[src/rtl/sd_interpolation_if.sv]
`default_nettype none
// +--------------------------------------------------------------------------+
// | Module   : sd_interpolation_if                                           |
// | Brief    : Sample handshake and modulator outputs of sd_interpolation.   |
// | Revision : 1.0                                                           |
// +--------------------------------------------------------------------------+
interface sd_interpolation_if #(
    parameter int IN_W = 24
);
    logic signed [IN_W-1:0] sample_in;
    logic                   sample_valid;
    logic                   sample_ready;
    logic                   bit_out;
    logic signed [IN_W-1:0] interp_out;
    logic                   underrun;
    logic                   running;

    modport master (
        output sample_in, sample_valid,
        input  sample_ready, bit_out, interp_out, underrun, running
    );

    modport slave (
        input  sample_in, sample_valid,
        output sample_ready, bit_out, interp_out, underrun, running
    );
endinterface
`default_nettype wire

[src/rtl/sd_interpolation.sv]
`default_nettype none
// +--------------------------------------------------------------------------+
// | Module   : sd_interpolation                                              |
// | Brief    : Linear x2**LOG2_N interpolator feeding a 1st-order SD DAC.    |
// | Revision : 1.0                                                           |
// +--------------------------------------------------------------------------+
module sd_interpolation #(
    parameter int IN_W   = 24,
    parameter int LOG2_N = 2
) (
    input  wire logic         clk,
    input  wire logic         reset,
    sd_interpolation_if.slave bus
);
    localparam int c_IW = IN_W + 2;
    localparam int c_SW = IN_W + 1;
    localparam int c_AW = IN_W + 3;
    localparam int c_MW = IN_W + 4;

    localparam logic [LOG2_N-1:0]      c_PH_LAST = {LOG2_N{1'b1}};
    localparam logic signed [c_IW-1:0] c_OUT_MAX = {3'b000, {(IN_W-1){1'b1}}};
    localparam logic signed [c_IW-1:0] c_OUT_MIN = {3'b111, {(IN_W-1){1'b0}}};
    localparam logic signed [c_MW-1:0] c_FS      = {4'b0000, 1'b1, {(IN_W-1){1'b0}}};
    localparam logic signed [c_MW-1:0] c_INT_MAX = {2'b00, {(c_AW-1){1'b1}}};
    localparam logic signed [c_MW-1:0] c_INT_MIN = {2'b11, {(c_AW-1){1'b0}}};

    typedef enum logic [0:0] {
        S_IDLE = 1'b0,
        S_RUN  = 1'b1
    } state_t;

    state_t                   r_state;
    state_t                   w_state_nxt;
    logic                     w_boundary;
    logic                     w_load;

    logic signed [IN_W-1:0]   r_buf;
    logic                     r_buf_full;
    logic signed [IN_W-1:0]   r_cur;
    logic signed [c_SW-1:0]   r_step;
    logic signed [c_IW-1:0]   r_interp;
    logic [LOG2_N-1:0]        r_ph;
    logic                     r_underrun;
    logic signed [c_AW-1:0]   r_int;
    logic                     r_bit;

    logic signed [c_SW-1:0]   w_diff;
    logic signed [c_SW-1:0]   w_step_new;
    logic signed [c_IW-1:0]   w_interp_inc;
    logic signed [IN_W-1:0]   w_out;
    logic signed [c_MW-1:0]   w_fb;
    logic signed [c_MW-1:0]   w_int_sum;
    logic signed [c_AW-1:0]   w_int_nxt;

    always_ff @(posedge clk or posedge reset) begin
        if (reset) begin
            r_state <= S_IDLE;
        end else begin
            r_state <= w_state_nxt;
        end
    end

    // The first consume out of IDLE counts as a segment boundary.
    always_comb begin
        w_state_nxt = r_state;
        w_boundary  = 1'b0;
        case (r_state)
            S_IDLE: begin
                if (r_buf_full) begin
                    w_state_nxt = S_RUN;
                    w_boundary  = 1'b1;
                end
            end
            S_RUN: begin
                w_boundary = (r_ph == c_PH_LAST);
            end
            default: begin
                w_state_nxt = S_IDLE;
            end
        endcase
    end

    assign w_load       = bus.sample_valid && !r_buf_full;
    assign w_diff       = {r_buf[IN_W-1], r_buf} - {r_cur[IN_W-1], r_cur};
    assign w_step_new   = w_diff >>> LOG2_N;
    assign w_interp_inc = r_interp + {{(c_IW-c_SW){r_step[c_SW-1]}}, r_step};

    // Floored step can overshoot the target slightly, so clamp to IN_W.
    always_comb begin
        w_out = r_interp[IN_W-1:0];
        if (r_interp > c_OUT_MAX) begin
            w_out = {1'b0, {(IN_W-1){1'b1}}};
        end else if (r_interp < c_OUT_MIN) begin
            w_out = {1'b1, {(IN_W-1){1'b0}}};
        end
    end

    assign w_fb      = r_bit ? c_FS : -c_FS;
    assign w_int_sum = {{(c_MW-c_AW){r_int[c_AW-1]}}, r_int}
                     + {{(c_MW-IN_W){w_out[IN_W-1]}}, w_out}
                     - w_fb;

    always_comb begin
        w_int_nxt = w_int_sum[c_AW-1:0];
        if (w_int_sum > c_INT_MAX) begin
            w_int_nxt = {1'b0, {(c_AW-1){1'b1}}};
        end else if (w_int_sum < c_INT_MIN) begin
            w_int_nxt = {1'b1, {(c_AW-1){1'b0}}};
        end
    end

    // Load only happens while empty and consume only while full, so the two
    // updates of r_buf_full below never collide.
    always_ff @(posedge clk or posedge reset) begin
        if (reset) begin
            r_buf      <= '0;
            r_buf_full <= 1'b0;
            r_cur      <= '0;
            r_step     <= '0;
            r_interp   <= '0;
            r_ph       <= '0;
            r_underrun <= 1'b0;
            r_int      <= '0;
            r_bit      <= 1'b0;
        end else begin
            r_underrun <= 1'b0;
            if (w_load) begin
                r_buf      <= bus.sample_in;
                r_buf_full <= 1'b1;
            end

            if (w_boundary) begin
                r_ph     <= '0;
                r_interp <= {{(c_IW-IN_W){r_cur[IN_W-1]}}, r_cur};
                if (r_buf_full) begin
                    r_step     <= w_step_new;
                    r_cur      <= r_buf;
                    r_buf_full <= 1'b0;
                end else begin
                    r_step     <= '0;
                    r_underrun <= 1'b1;
                end
            end else if (r_state == S_RUN) begin
                r_ph     <= r_ph + 1'b1;
                r_interp <= w_interp_inc;
            end

            if (r_state == S_RUN) begin
                r_int <= w_int_nxt;
                r_bit <= ~w_int_nxt[c_AW-1];
            end else begin
                r_int <= '0;
                r_bit <= ~r_bit;
            end
        end
    end

    assign bus.sample_ready = ~r_buf_full;
    assign bus.bit_out      = r_bit;
    assign bus.interp_out   = w_out;
    assign bus.underrun     = r_underrun;
    assign bus.running      = (r_state == S_RUN);

endmodule
`default_nettype wire
[src/flat_wrapper.sv]
// flat-port wrapper written by rule: the top's interface ports become plain ports
module sd_interpolation_flat 
#(
    parameter int IN_W   = 24,
    parameter int LOG2_N = 2
)
  (clk, reset, bus_sample_in, bus_sample_valid, bus_sample_ready, bus_bit_out, bus_interp_out, bus_underrun, bus_running);
  sd_interpolation_if #(.IN_W(IN_W)) bus_i ();
  input  wire logic clk;
  input  wire logic reset;
  input wire logic [$bits(bus_i.sample_in)-1:0] bus_sample_in;
  input wire logic [$bits(bus_i.sample_valid)-1:0] bus_sample_valid;
  output wire logic [$bits(bus_i.sample_ready)-1:0] bus_sample_ready;
  output wire logic [$bits(bus_i.bit_out)-1:0] bus_bit_out;
  output wire logic [$bits(bus_i.interp_out)-1:0] bus_interp_out;
  output wire logic [$bits(bus_i.underrun)-1:0] bus_underrun;
  output wire logic [$bits(bus_i.running)-1:0] bus_running;
  assign bus_i.sample_in = bus_sample_in;
  assign bus_i.sample_valid = bus_sample_valid;
  assign bus_sample_ready = bus_i.sample_ready;
  assign bus_bit_out = bus_i.bit_out;
  assign bus_interp_out = bus_i.interp_out;
  assign bus_underrun = bus_i.underrun;
  assign bus_running = bus_i.running;
  sd_interpolation #(.IN_W(IN_W), .LOG2_N(LOG2_N)) u_core (.clk(clk), .reset(reset), .bus(bus_i));
endmodule
[config.mk]
export PLATFORM = asap7
export DESIGN_NAME = sd_interpolation_flat
export DESIGN_NICKNAME = d
export VERILOG_FILES = /design/src/rtl/sd_interpolation_if.sv /design/src/rtl/sd_interpolation.sv /design/src/flat_wrapper.sv
export SDC_FILE = /design/constraint.sdc
export NUM_CORES = 1
export LEC_CHECK = 0
export BUFFER_PORTS_ARGS = -buffer_cell BUFx2_ASAP7_75t_R
export CAP_MARGIN = 30
export CORE_MARGIN = 1.2
export CORE_UTILIZATION = 55
export CORNER = BC
export DETAILED_ROUTE_END_ITERATION = 8
export GPL_ROUTABILITY_DRIVEN = 0
export PLACE_DENSITY = 0.77
export SLEW_MARGIN = 30
export SYNTH_ARGS = -nofsm -noshare
export SYNTH_HDL_FRONTEND = slang
export SYNTH_SLANG_ARGS = --single-unit
[constraint.sdc]
# times in ps, capacitances in fF
create_clock -name clk -period 1080 [get_ports clk]
set_input_delay 162 -clock clk [delete_from_list [all_inputs] [get_ports clk]]
set_output_delay 162 -clock clk [all_outputs]
set_load 5 [all_outputs]
# Word-level counts from Yosys, hierarchy flattened
# Cells that the tools add are included.
# totals
ff_bits	132
input_bits	27
output_inout_bits	28
elab_cells	48
# classes
add_sub_neg	5
order_cmp	4
eq_ne	1
mux	20
bitwise_logic	4
reduce_logical	4
# ops
cell	n
2-to-1 mux 27 bit	3
2-to-1 mux 26 bit	2
2-to-1 mux 24 bit	2
adder 27 x 24 -> 28 bit	1
greater-than comparator 28 x 27 -> 1 bit (second input constant)	1
less-than comparator 28 x 27 -> 1 bit (second input constant)	1
2-to-1 mux 28 bit	1
subtractor 28 bit	1
adder 26 bit	1
greater-than comparator 26 x 24 -> 1 bit (second input constant)	1
less-than comparator 26 x 24 -> 1 bit (second input constant)	1
2-to-1 mux 25 bit	1
subtractor 24 x 24 -> 25 bit	1
2-to-1 mux 1 bit	8
2-to-1 mux 2 bit	2
inverter 1 bit	4
adder 2 x 1 -> 2 bit (second input constant)	1
== test 2 bit (second input constant)	1
case mux 1 bit (2 select lines)	1
AND reduction 2 bit	1
nonzero test 2 bit	1
logical AND 1 bit	1
zero test 1 bit	1

# Depth between registers and ports, before layout
# Gate-level depths: netlist of the first run.
# logic_depth
depth_word	10
ltp_mapped	25
mapped_depth_nobuf	25

# Worst setup path before layout of the first run
# No wires, ideal clock.
# synth_path
kind	reg2reg
from	register u_core.r_buf[0]
to	register u_core.r_step[21]
setup_time_ps	14.9
t_arrival_ps	534.9
required_time_ps	1065.1
path_slack_ps	530.3
path_stages_with_launch	25
path_buffers	0
period_less_slack_ps	549.7
path_cell_list	DFFASRHQNx1 > AND2x2 > MAJx2 > FAx1 > INVx1 > FAx1 > MAJx2 > MAJx2 > MAJx2 > OAI21x1 > OA21x2 > FAx1 > INVx1 > MAJx2 > AO221x1 > OA211x2 > OR4x1 > OA211x2 > OR3x1 > MAJx2 > MAJx2 > MAJx2 > MAJx2 > FAx1 > AO22x1
# synth_between
elab_chain_len	2
# synth_rtl
item	line_no	text
from (decl)	sd_interpolation.sv:37	logic signed [IN_W-1:0] r_buf;
from (signal assigned)	sd_interpolation.sv:128	r_buf <= bus.sample_in;
subtractor 24 x 24 -> 25 bit	sd_interpolation.sv:84	assign w_diff = {r_buf[IN_W-1], r_buf} - {r_cur[IN_W-1], r_cur};
2-to-1 mux 25 bit	sd_interpolation.sv:135	if (r_buf_full) begin
to (signal assigned)	sd_interpolation.sv:136	r_step <= w_step_new;
to (decl)	sd_interpolation.sv:40	logic signed [c_SW-1:0] r_step;
# No other way between the ends.
# A chain may end at the register's enable or synchronous reset.

# Worst setup path after layout of the first run
# Ends and elaborated chain as after synthesis.

==> results of run 1 <==
## metal layers
| layer | vias up | track usage (%) | share of wire, % |
|---|---|---|---|
| M7 | - | 0 | 0 |
| M6 | 0 | 0 | 0 |
| M5 | 0 | 1.58 | 1.4 |
| M4 | 57 | 1.99 | 8.5 |
| M3 | 622 | 22.0 | 52 |
| M2 | 6784 | 23.6 | 38 |
| M1 | 4540 | - | - |
## path summary, 6_finish.rpt
path	startpoint	end	slack [ps]	cells past startpoint
min in group asynchronous	reset	u_core.r_buf[4]	107	2
max in group asynchronous	reset	u_core.r_int[21]	874	3
hold reg to reg	u_core.r_step[11]	u_core.r_step[11]	46	1
hold / removal	u_core.r_step[11]	u_core.r_step[11]	46	1
setup / recovery	u_core.r_buf[0]	u_core.r_step[21]	501	24
setup reg to reg	u_core.r_buf[0]	u_core.r_step[21]	501	24
## registers in the layout, summed over array words and instances, names as in the netlist
signal,cells
u_core.bus.underrun,1
u_core.r_buf_full,1
u_core.r_step,23
u_core.r_cur,24
u_core.r_ph,2
u_core.r_buf,24
u_core.bus.bit_out,1
u_core.bus.running,1
u_core.r_interp,26
u_core.r_int,27
## cell usage after synthesis, types with 3 or more instances
| library cell | number | area (sq um) |
|---|---|---|
| XOR2x2 | 41 | 6.58 |
| AO32x1 | 17 | 1.98 |
| DFFASRHQNx1 | 130 | 49.3 |
| OR3x1 | 54 | 4.72 |
| NOR2x1 | 38 | 3.32 |
| AO221x1 | 22 | 3.21 |
| OR2x2 | 35 | 3.06 |
| OA21x2 | 100 | 10.2 |
| BUFx3 | 7 | 0.612 |
| OAI22x1 | 22 | 3.21 |
| OA31x2 | 4 | 0.875 |
| INVx1 | 116 | 5.07 |
| OR4x1 | 12 | 1.22 |
| NAND3x1 | 7 | 1.12 |
| AOI22x1 | 4 | 0.583 |
| NOR3x1 | 5 | 0.802 |
| XNOR2x2 | 71 | 11.4 |
| FAx1 | 8 | 1.63 |
| NAND2x1 | 87 | 7.61 |
| AO31x2 | 9 | 2.10 |
| AO21x1 | 77 | 6.74 |
| OAI21x1 | 35 | 4.08 |
| AOI211x1 | 7 | 1.22 |
| OA22x2 | 4 | 0.583 |
| AOI21x1 | 35 | 4.08 |
| MAJx2 | 52 | 6.82 |
| AO211x2 | 3 | 0.700 |
| OA211x2 | 32 | 3.73 |
| AND5x1 | 5 | 0.583 |
| AND2x2 | 39 | 3.41 |
| AND3x1 | 38 | 3.32 |
| BUFx2 | 65 | 4.74 |
| BUFx6f | 4 | 0.583 |
| AO21x2 | 19 | 1.94 |
| AND4x1 | 13 | 1.33 |
| AO22x1 | 16 | 2.10 |
## area by class of cell
cell class	count	area share (%)
Tie cell	130	3.13
Sequential cell	130	27.1
Clock inverter	5	0.249
Multi-Input combinational cell	928	58.9
Inverter	117	2.84
Clock buffer	25	2.73
Timing Repair Buffer	64	2.97
Tap cell	128	2.05
## kinds of logic after synthesis
logic type | after synthesis | synth area share (%)
compound gates | 413 | 28.9
simple gates | 343 | 19.1
buf+inv | 196 | 6.89
flops | 130 | 29.4
xor+xnor | 112 | 10.7
fa+ha+maj | 60 | 5.04
other cells | 1 | 0.0261
## through the flow
stage	cell area (sq um)	worst slack, ps	hold WS, ps
after floorplan	174	530	42.7
after global placement	175	513	44.7
after detailed placement	176	509	45.3
after CTS	182	501	45.7
after global routing	182	482	47.3
final	182	501	46.0
==> metrics.md, run 1 <==
| Metric | Value |
|---|---|
| Register Area | `approximately 49 sq um` |
| CP max stage cell | `DFFASRHQNx1` |
| Syn Area/Cell | `between 0.1 and 0.15 sq um` |
| Die X | `between 15 and 20 um` |
| CP Buf/Inv Count | `2` |
| Detailed-route via count | `about 12,000` |
| CTS tree | `done` |
| CTS Buf Count | `17` |
| Layout fillers | `1,606` |
| Final nets | `approximately 1,400` |
| HPWL reported at the end of detailed placement | `around 2500 um` |
| Post-layout util | `approximately three fifths` |
| Final Hold Viols | `0` |
| CP arrival | `between 600 and 700 ps` |
| Initial Utilization | `between 50% and 60%` |
| Post-layout min period | `around 580 ps` |
| Crit path max fanout | `3` |
| Area occupied by multi-input gates | `~110 sq um` |
| Min-Delay Path Class | `flip-flop to flip-flop` |
| Setup crit end kind | `flip-flop` |
| CP required | `1127 ps` |
| Yosys cell types | `55` |
| Top_reg_cell synth | `DFFASRHQNx1` |
| Number of global-route vias before repair | `approximately 11,000` |
| Mapped cell area | `around 170 sq um` |
| Drt pass-1 iters | `4` |
| M2 wire length | `between 1000 and 1500 um` |
| Worst Setup Start Kind | `flip-flop` |
| Residual DRC | `0` |
| Unrepaired setup endpoints after global routing | `no` |
| DRT iter0 DRCs | `343` |
| M3 wire len | `around 1700 um` |
| Clk buf depth | `2` |
| Clock latency on the worst-skew pair | `~64 ps` |
| Ys async rst share | `100%` |
| Fraction of layout cells with a size suffix above 1 | `about 37%` |
| Max_cap viols | `0` |
| Crit-path cells | `AND2x2 -> MAJx2 -> FAx1 -> INVx1 -> FAx1 -> MAJx2 -> MAJx2 -> MAJx2 -> OAI21x1 -> OA21x2 -> FAx1 -> INVx1 -> MAJx2 -> AO221x1 -> OA211x2 -> OR4x1 -> OA211x2 -> OR3x1 -> MAJx2 -> MAJx2 -> MAJx2 -> MAJx2 -> FAx1 -> AO22x1` |
| First-pass GRT wire length | `about 5200 um` |
| Clock Sinks | `130` |
| WL/cell | `approximately 2.1 um` |
| Placed Cells incl. Taps | `about 1,500` |
| Commonest cells after routing, fill and taps aside | `130 x DFFASRHQNx1, 130 x TIEHIx1, 115 x INVx1` |
| Rows | `64` |
| Die footprint | `395 sq um` |
| Setup TNS Final | `0 ps` |
| Most frequent CP cell | `MAJx2` |
| Post-route ant nets | `0` |
| Vias per cell | `approximately 7.9` |
| Cell count after synthesis | `approximately 1,300` |
| Crit path max-delay family | `adder cells` |
| Chip height | `19.9 um` |
| Reg clk slew, reported paths | `between 10 and 15 ps` |
| Count of final max-slew check failures | `0` |
| CP Class | `flip-flop to flip-flop` |
| # hold bufs at CTS | `0` |
| Warning count from the yosys run | `1` |
| Largest net degree at the start of global routing | `54` |
| I/O Buffers | `54` |
| CP peak stage delay | `49 ps` |
| Setup violations, final | `0` |
| Post-synthesis sequential area ratio | `29.4%` |
| H-tree level count | `4` |
| GRT Overall Usage | `10.2%` |
| M4 wire length | `about 280 um` |
| Status | `finished clean` |
| Finished Layout Cells | `around 1,500` |
| Final period utilization | `a little over half` |
| Core area | `~300 sq um` |
| Syn-to-layout area delta | `8.21%` |
| Gr ovfl total | `0` |
| Root Buffer | `BUFx4` |
| F_max | `~1700 MHz` |
| Total routed wirelength | `~3300 um` |
| Io pins | `between 50 and 60` |
| Post-CTS Resized | `0` |
| Inserted Diodes | `0` |
| Tightest Pin Transition | `around 160 ps` |
| Yosys reg bits | `130` |
| Postcts setup bufs | `0` |
| Worst clock skew | `about 4.4 ps` |
| Slew headroom | `between 50% and 60%` |
Power of run 1 is left out: the tool's default activity adds up to more than one toggle a clock period on the data nets, which glitch-free logic cannot reach.
==> inputs of run 2 (changes only) <==
==> constraint.sdc (replaced) <==
# times in ps, capacitances in fF
create_clock -name clk -period 540 [get_ports clk]
set_input_delay 81 -clock clk [delete_from_list [all_inputs] [get_ports clk]]
set_output_delay 81 -clock clk [all_outputs]
set_load 5 [all_outputs]
==> run 2 against run 1 <==
Compared with the run above:
- the run now ends with setup timing unresolved
- first-iteration DRC count down 16%
- worst setup slack got worse by 520 ps
- wire length rose by 1.3%
- non-clock buffer count is 19 higher
- critical path depth increased by 1
- sequential share of layout area decreased by 0.26 points
- clock-buffer cell count shrank 1
- core utilization grew 0.59 points
- die area did not move
- highest routed layer unchanged
==> metrics.md, run 2 (same netlist as run 1, synthesis figures left out) <==
| Metric | Value |
|---|---|
| Commonest cells after routing, fill and taps aside | `130 x DFFASRHQNx1, 130 x TIEHIx1, 115 x INVx1` |
| Crit path max-delay family | `adder cells` |
| Min-Delay Path Class | `primary input to asynchronous set/reset pin` |
| Die X | `19.9 um (unchanged)` |
| DRT iter0 DRCs | `288 (-16%)` |
| GRT Overall Usage | `10.3% (+0.13 points)` |
| Vias per cell | `7.81 (-0.69%)` |
| Core area | `300 sq um (unchanged)` |
| Unrepaired setup endpoints after global routing | `yes` |
| Count of final max-slew check failures | `0 (unchanged)` |
| Clk buf depth | `2 (unchanged)` |
| CP arrival | `620 ps (-7 ps)` |
| FF-to-FF path depth | `25 (+4.2%)` |
| Status | `finished, violations left` |
| Largest Register | `u_core.r_int` |
| Final Hold Viols | `0 (unchanged)` |
| Slew headroom | `36.2% (-14 points)` |
| Post-layout util | `61.0% (+0.59 points)` |
| Most Crowded Layer GR | `M2` |
| WL/cell | `2.14 um (about the same)` |
| Clock latency on the worst-skew pair | `64 ps (about the same)` |
| F_max | `1780 MHz (+2.9%)` |
| Setup crit end kind | `flip-flop` |
| M2 wire length | `1220 um (-1.1%)` |
| Tightest Pin Transition | `204 ps (+45.3 ps)` |
| Failing checks | `setup timing` |
| CP peak stage delay | `43 ps (-6 ps)` |
| Largest net degree at the start of global routing | `64 (+19%)` |
| Number of global-route vias before repair | `11,000 (+2.2%)` |
| Drt pass-1 iters | `4 (unchanged)` |
| First-pass GRT wire length | `5330 um (+1.6%)` |
| Io pins | `55 (unchanged)` |
| CTS Buf Count | `17 (unchanged)` |
| M4 Resource Use GR | `2.06% (+0.070 points)` |
| M3 Resource Use GR | `22.2% (+0.27 points)` |
| CP Class | `flip-flop to flip-flop` |
| Reg2reg end | `u_core.r_step[21]` |
| CP required | `597 ps (-530 ps)` |
| Setup violations, final | `3 (+3)` |
| R2R Setup Slk | `-23 ps (-524 ps)` |
| CTS tree | `done` |
| Max FFs per register | `27 (unchanged)` |
| Post-layout min period | `563 ps (-16.2 ps)` |
| H-tree level count | `4 (unchanged)` |
| Root Buffer | `BUFx4` |
| Worst Setup Start Kind | `flip-flop` |
| Post-route ant nets | `0 (unchanged)` |
| Clock Sinks | `130 (unchanged)` |
| M3 wire len | `1740 um (+0.99%)` |
| CP Buf/Inv Count | `3 (+1)` |
| Chip height | `19.9 um (unchanged)` |
| Residual DRC | `0 (unchanged)` |
| Final period utilization | `104% (+51 points)` |
| Largest regs | `u_core.r_int (27), u_core.r_interp (26)` |
| Final nets | `1,442 (+1.3%)` |
| Syn-to-layout area delta | `9.26%` |
| Rows | `64 (unchanged)` |
| Total routed wirelength | `3320 um (+1.3%)` |
| I/O Buffers | `54 (unchanged)` |
| Reg2reg start | `u_core.r_cur[0]` |
| CP max stage cell | `DFFASRHQNx1` |
| Final setup margin | `-23.0 ps (-524 ps)` |
| HPWL reported at the end of detailed placement | `2510 um (+1.3%)` |
| Die footprint | `395 sq um (unchanged)` |
| Crit path max fanout | `3 (unchanged)` |
| Reg clk slew, reported paths | `12 ps (about the same)` |
| Initial Utilization | `55.9% (unchanged)` |
| M4 wire length | `315 um (+13%)` |
| Hold slack | `27.4 ps (-18.7 ps)` |
| Detailed-route via count | `12,100 (+0.67%)` |
| Grt M2 use | `23.9% (+0.31 points)` |
| Post-CTS Resized | `0 (unchanged)` |
| Max_cap viols | `0 (unchanged)` |
| Most frequent CP cell | `MAJx2` |
| # hold bufs at CTS | `0 (unchanged)` |
| Worst clock skew | `5.04 ps (+0.599 ps)` |
| Inserted Diodes | `0 (unchanged)` |
| Fraction of layout cells with a size suffix above 1 | `38.1% (+0.93 points)` |
| Gr ovfl total | `0 (unchanged)` |
==> run 2: worst register-to-register path, stage delays in order, from the launching register on <==
cell and delay, ps:
DFFASRHQNx1 43, INVx1 10, AND2x2 16, MAJx2 21
FAx1 20, INVx1 14, FAx1 23, MAJx2 25
MAJx2 19, MAJx2 19, OAI21x1 8, OA21x2 15
FAx1 15, INVx1 14, MAJx2 23, AO221x1 26
OA211x2 28, OR4x1 27, OA211x2 27, OR3x1 24
MAJx2 23, MAJx2 22, MAJx2 21, MAJx2 21
FAx1 30, AO22x1 22
==> run 2: cell type report <==
type | count | area (sq um)
clock buffer | 24 | 4.83
clock inverter | 8 | 0.744
fill | 1538 | 117
inverter | 117 | 5.16
multi-input combinational | 928 | 107
sequential | 130 | 49.3
tap | 128 | 3.73
tie | 130 | 5.69
timing repair buffer | 83 | 7.00
==> run 2: worst max-delay path by stage <==
stage,end,cells past startpoint,startpoint,slack (ps)
floorplan,u_core.r_step[21],24,u_core.r_buf[0],-10
global placement,u_core.r_step[21],25,u_core.r_cur[0],-17
detailed placement,u_core.r_step[21],25,u_core.r_cur[0],-21
CTS,u_core.r_step[21],25,u_core.r_cur[0],-25
global route,u_core.r_step[21],25,u_core.r_cur[0],-39
finish,u_core.r_step[21],25,u_core.r_cur[0],-23
==> run 2: metrics by stage <==
step	worst slack (ps)	cell area (sq um)	TNS, ps	instances
4_1_cts	-24.5	183	-37.1	1545
3_3_place_gp	-16.5	177	-16.5	1507
3_5_place_dp	-21.5	177	-24.1	1510
5_1_grt	-39.3	183	-75.9	1548
6_report	-23.0	183	-31.0	1548
2_1_floorplan	-9.73	174	-9.73	1384
==> run 2: routing by layer <==
layer | vias up | part of all wire [%]
M1 | 4580 | -
M2 | 6783 | 37
M3 | 666 | 52
M4 | 55 | 9.5
M5 | 0 | 1.4
M6 | 0 | 0
M7 | - | 0
==> run 2: what timing repair did <==
item                       CTS  global route
setup buffers                3             5
pin swaps                    3            14
setup endpoints to repair    2             5
Power of run 2 is left out for the same reason.
==> inputs of run 3 (changes only) <==
--- a/config.mk
+++ b/config.mk
@@ -7,12 +7,15 @@
 export LEC_CHECK = 0
 export BUFFER_PORTS_ARGS = -buffer_cell BUFx2_ASAP7_75t_R
 export CAP_MARGIN = 30
+export CELL_PAD_IN_SITES_DETAIL_PLACEMENT = 1
+export CELL_PAD_IN_SITES_GLOBAL_PLACEMENT = 2
 export CORE_MARGIN = 1.2
-export CORE_UTILIZATION = 55
+export CORE_UTILIZATION = 43
 export CORNER = BC
 export DETAILED_ROUTE_END_ITERATION = 8
 export GPL_ROUTABILITY_DRIVEN = 0
-export PLACE_DENSITY = 0.77
+export PLACE_DENSITY = 0.86
+export SKIP_CTS_REPAIR_TIMING = 1
 export SLEW_MARGIN = 30
 export SYNTH_ARGS = -nofsm -noshare
 export SYNTH_HDL_FRONTEND = slang
==> run 3 against run 2 <==
Compared with the run above:
- the flow still finishes with violations (setup timing)
- critical path depth unchanged
- core utilization decreased by 13 points
- global-route usage decreased by 1.1 points
- via count about the same
- final cell count increased by 1.4%
- die area increased by 24%
- critical endpoint unchanged
==> metrics.md, run 3 (same netlist as run 1, synthesis figures left out) <==
| Metric | Value |
|---|---|
| Max_cap viols | `0 (unchanged)` |
| HPWL reported at the end of detailed placement | `2820 um (+12%)` |
| Reg clk slew, reported paths | `12 ps (about the same)` |
| Placed Cells incl. Taps | `1,528 (+1.2%)` |
| Root Buffer | `BUFx4` |
| Worst Setup Start Kind | `flip-flop` |
| Drt pass-1 iters | `4 (unchanged)` |
| Commonest cells after routing, fill and taps aside | `130 x DFFASRHQNx1, 130 x TIEHIx1, 115 x INVx1` |
| H-tree level count | `4 (unchanged)` |
| Post-layout min period | `561 ps (-1.88 ps)` |
| Clock Sinks | `130 (unchanged)` |
| Chip height | `22.2 um (+12%)` |
| Post-route ant nets | `0 (unchanged)` |
| Clock latency on the worst-skew pair | `65 ps (about the same)` |
| Syn-to-layout area delta | `9.72%` |
| Number of global-route vias before repair | `11,400 (+3.5%)` |
| WL/cell | `2.36 um (+10%)` |
| Largest net degree at the start of global routing | `46 (-28%)` |
| I/O Buffers | `54 (unchanged)` |
| Crit path max fanout | `3 (unchanged)` |
| Min-Delay Path Class | `primary input to asynchronous set/reset pin` |
| Worst clock skew | `4.36 ps (-0.684 ps)` |
| Setup crit end kind | `flip-flop` |
| Failing checks | `setup timing` |
| Die X | `22.2 um (+12%)` |
| Slew headroom | `52.3% (+16 points)` |
| Core area | `383 sq um (+28%)` |
| Setup violations, final | `3 (unchanged)` |
| Gr ovfl total | `0 (unchanged)` |
| Crit path launch | `u_core.r_cur[0]` |
| Unrepaired setup endpoints after global routing | `yes` |
| Status | `finished, violations left` |
| Worst Setup EP | `u_core.r_step[21]` |
| FF-to-FF path depth | `25 (unchanged)` |
| Clk buf depth | `2 (unchanged)` |
| Hold slack | `25.6 ps (-1.76 ps)` |
| CP Class | `flip-flop to flip-flop` |
| Detailed-route via count | `12,100 (+0.033%)` |
| CTS tree | `done` |
| Cell area after layout | `184 sq um (+0.42%)` |
| CP required | `598 ps (about the same)` |
| Max FFs per register | `27 (unchanged)` |
| M4 wire length | `188 um (-40%)` |
| Residual DRC | `0 (unchanged)` |
| Final nets | `1,448 (+0.42%)` |
| Die footprint | `491 sq um (+24%)` |
| Largest Register | `u_core.r_int` |
| Placed Area | `178 sq um (+0.46%)` |
| Final setup margin | `-21.1 ps (+1.88 ps)` |
| F_max | `1780 MHz (+0.33%)` |
| M2 wire length | `1500 um (+23%)` |
| Reg2reg start | `u_core.r_cur[0]` |
| Initial Utilization | `43.8% (-12 points)` |
| Fraction of layout cells with a size suffix above 1 | `38.3% (+0.22 points)` |
| Largest regs | `u_core.r_int (27), u_core.r_interp (26)` |
| First-pass GRT wire length | `5830 um (+9.4%)` |
| Finished Layout Cells | `1,569 (+1.4%)` |
| Tightest Pin Transition | `153 ps (-51.5 ps)` |
| Rows | `72 (+13%)` |
| Count of final max-slew check failures | `0 (unchanged)` |
| Area occupied by multi-input gates | `107 sq um (unchanged)` |
| CTS Buf Count | `17 (unchanged)` |
| Total routed wirelength | `3700 um (+12%)` |
| Final period utilization | `104% (-0.35 points)` |
| DRT iter0 DRCs | `332 (+15%)` |
| Io pins | `55 (unchanged)` |
| Layout fillers | `2,526 (+64%)` |
| M3 wire len | `1960 um (+13%)` |
| Final Hold Viols | `0 (unchanged)` |
| Reg2reg end | `u_core.r_step[21]` |
| Register Area | `49.3 sq um (unchanged)` |
| CP arrival | `619 ps (about the same)` |
| Inserted Diodes | `0 (unchanged)` |
| GRT Overall Usage | `9.22% (-1.1 points)` |
| R2R Setup Slk | `-21 ps (+2 ps)` |
| Vias per cell | `7.70 (-1.3%)` |
[run 3: cell types whose count changed in the layout (fill, tap and decap cells not counted), sizes merged]
cell and change:
BUF +3, CKINVDC +1, INV +1
[run 3: critical path, stage by stage, from the launching register on]
cell and delay, ps:
DFFASRHQNx1 43, INVx1 10, AND2x2 16, MAJx2 21, FAx1 19, INVx1 15
FAx1 24, MAJx2 23, MAJx2 19, MAJx2 19, OAI21x1 8, OA21x2 15
FAx1 15, INVx1 14, MAJx2 23, AO221x1 25, OA211x2 28, OR4x1 28
OA211x2 27, OR3x1 24, MAJx2 22, MAJx2 21, MAJx2 21, MAJx2 21
FAx1 31, AO22x1 22
[run 3: final cells by class]
class                   instances  share of cell area (%)
clock buffers                  21                    2.22
clock inverters                10                   0.594
inverters                     117                    2.80
multi-input cells             928                    58.1
flip-flops and latches        130                    26.8
well taps                     144                    2.28
tie cells                     130                    3.09
repair buffers                 89                    4.18
[run 3: layer usage]
metal,GRT usage [%],share of wire (%)
M2,21.0,40
M3,20.2,53
M4,1.75,5.1
M5,1.60,1.5
M6,0,0
M7,0,0
[run 3: worst min-delay path by stage]
| stage | startpoint | end | depth (start not counted) |
|---|---|---|---|
| after floorplan | u_core.r_step[19] | u_core.r_step[19] | 1 |
| after global placement | u_core.r_ph[1] | u_core.r_ph[1] | 1 |
| after detailed placement | u_core.r_ph[1] | u_core.r_ph[1] | 1 |
| after CTS | reset | u_core.r_cur[0] | 2 |
| after global routing | reset | u_core.r_cur[0] | 2 |
| final | reset | u_core.r_buf[0] | 2 |
[run 3: stage by stage]
stage | util [%] | TNS, ps | worst slack (ps)
floorplan | - | -9.73 | -9.73
global placement | 46.2 | -17.6 | -17.6
detailed placement | 46.5 | -25.4 | -21.8
CTS | 47.8 | -34.2 | -26.3
global route | 48.1 | -79.9 | -38.4
finish | 48.1 | -29.6 | -21.1
Power of run 3 is left out for the same reason.
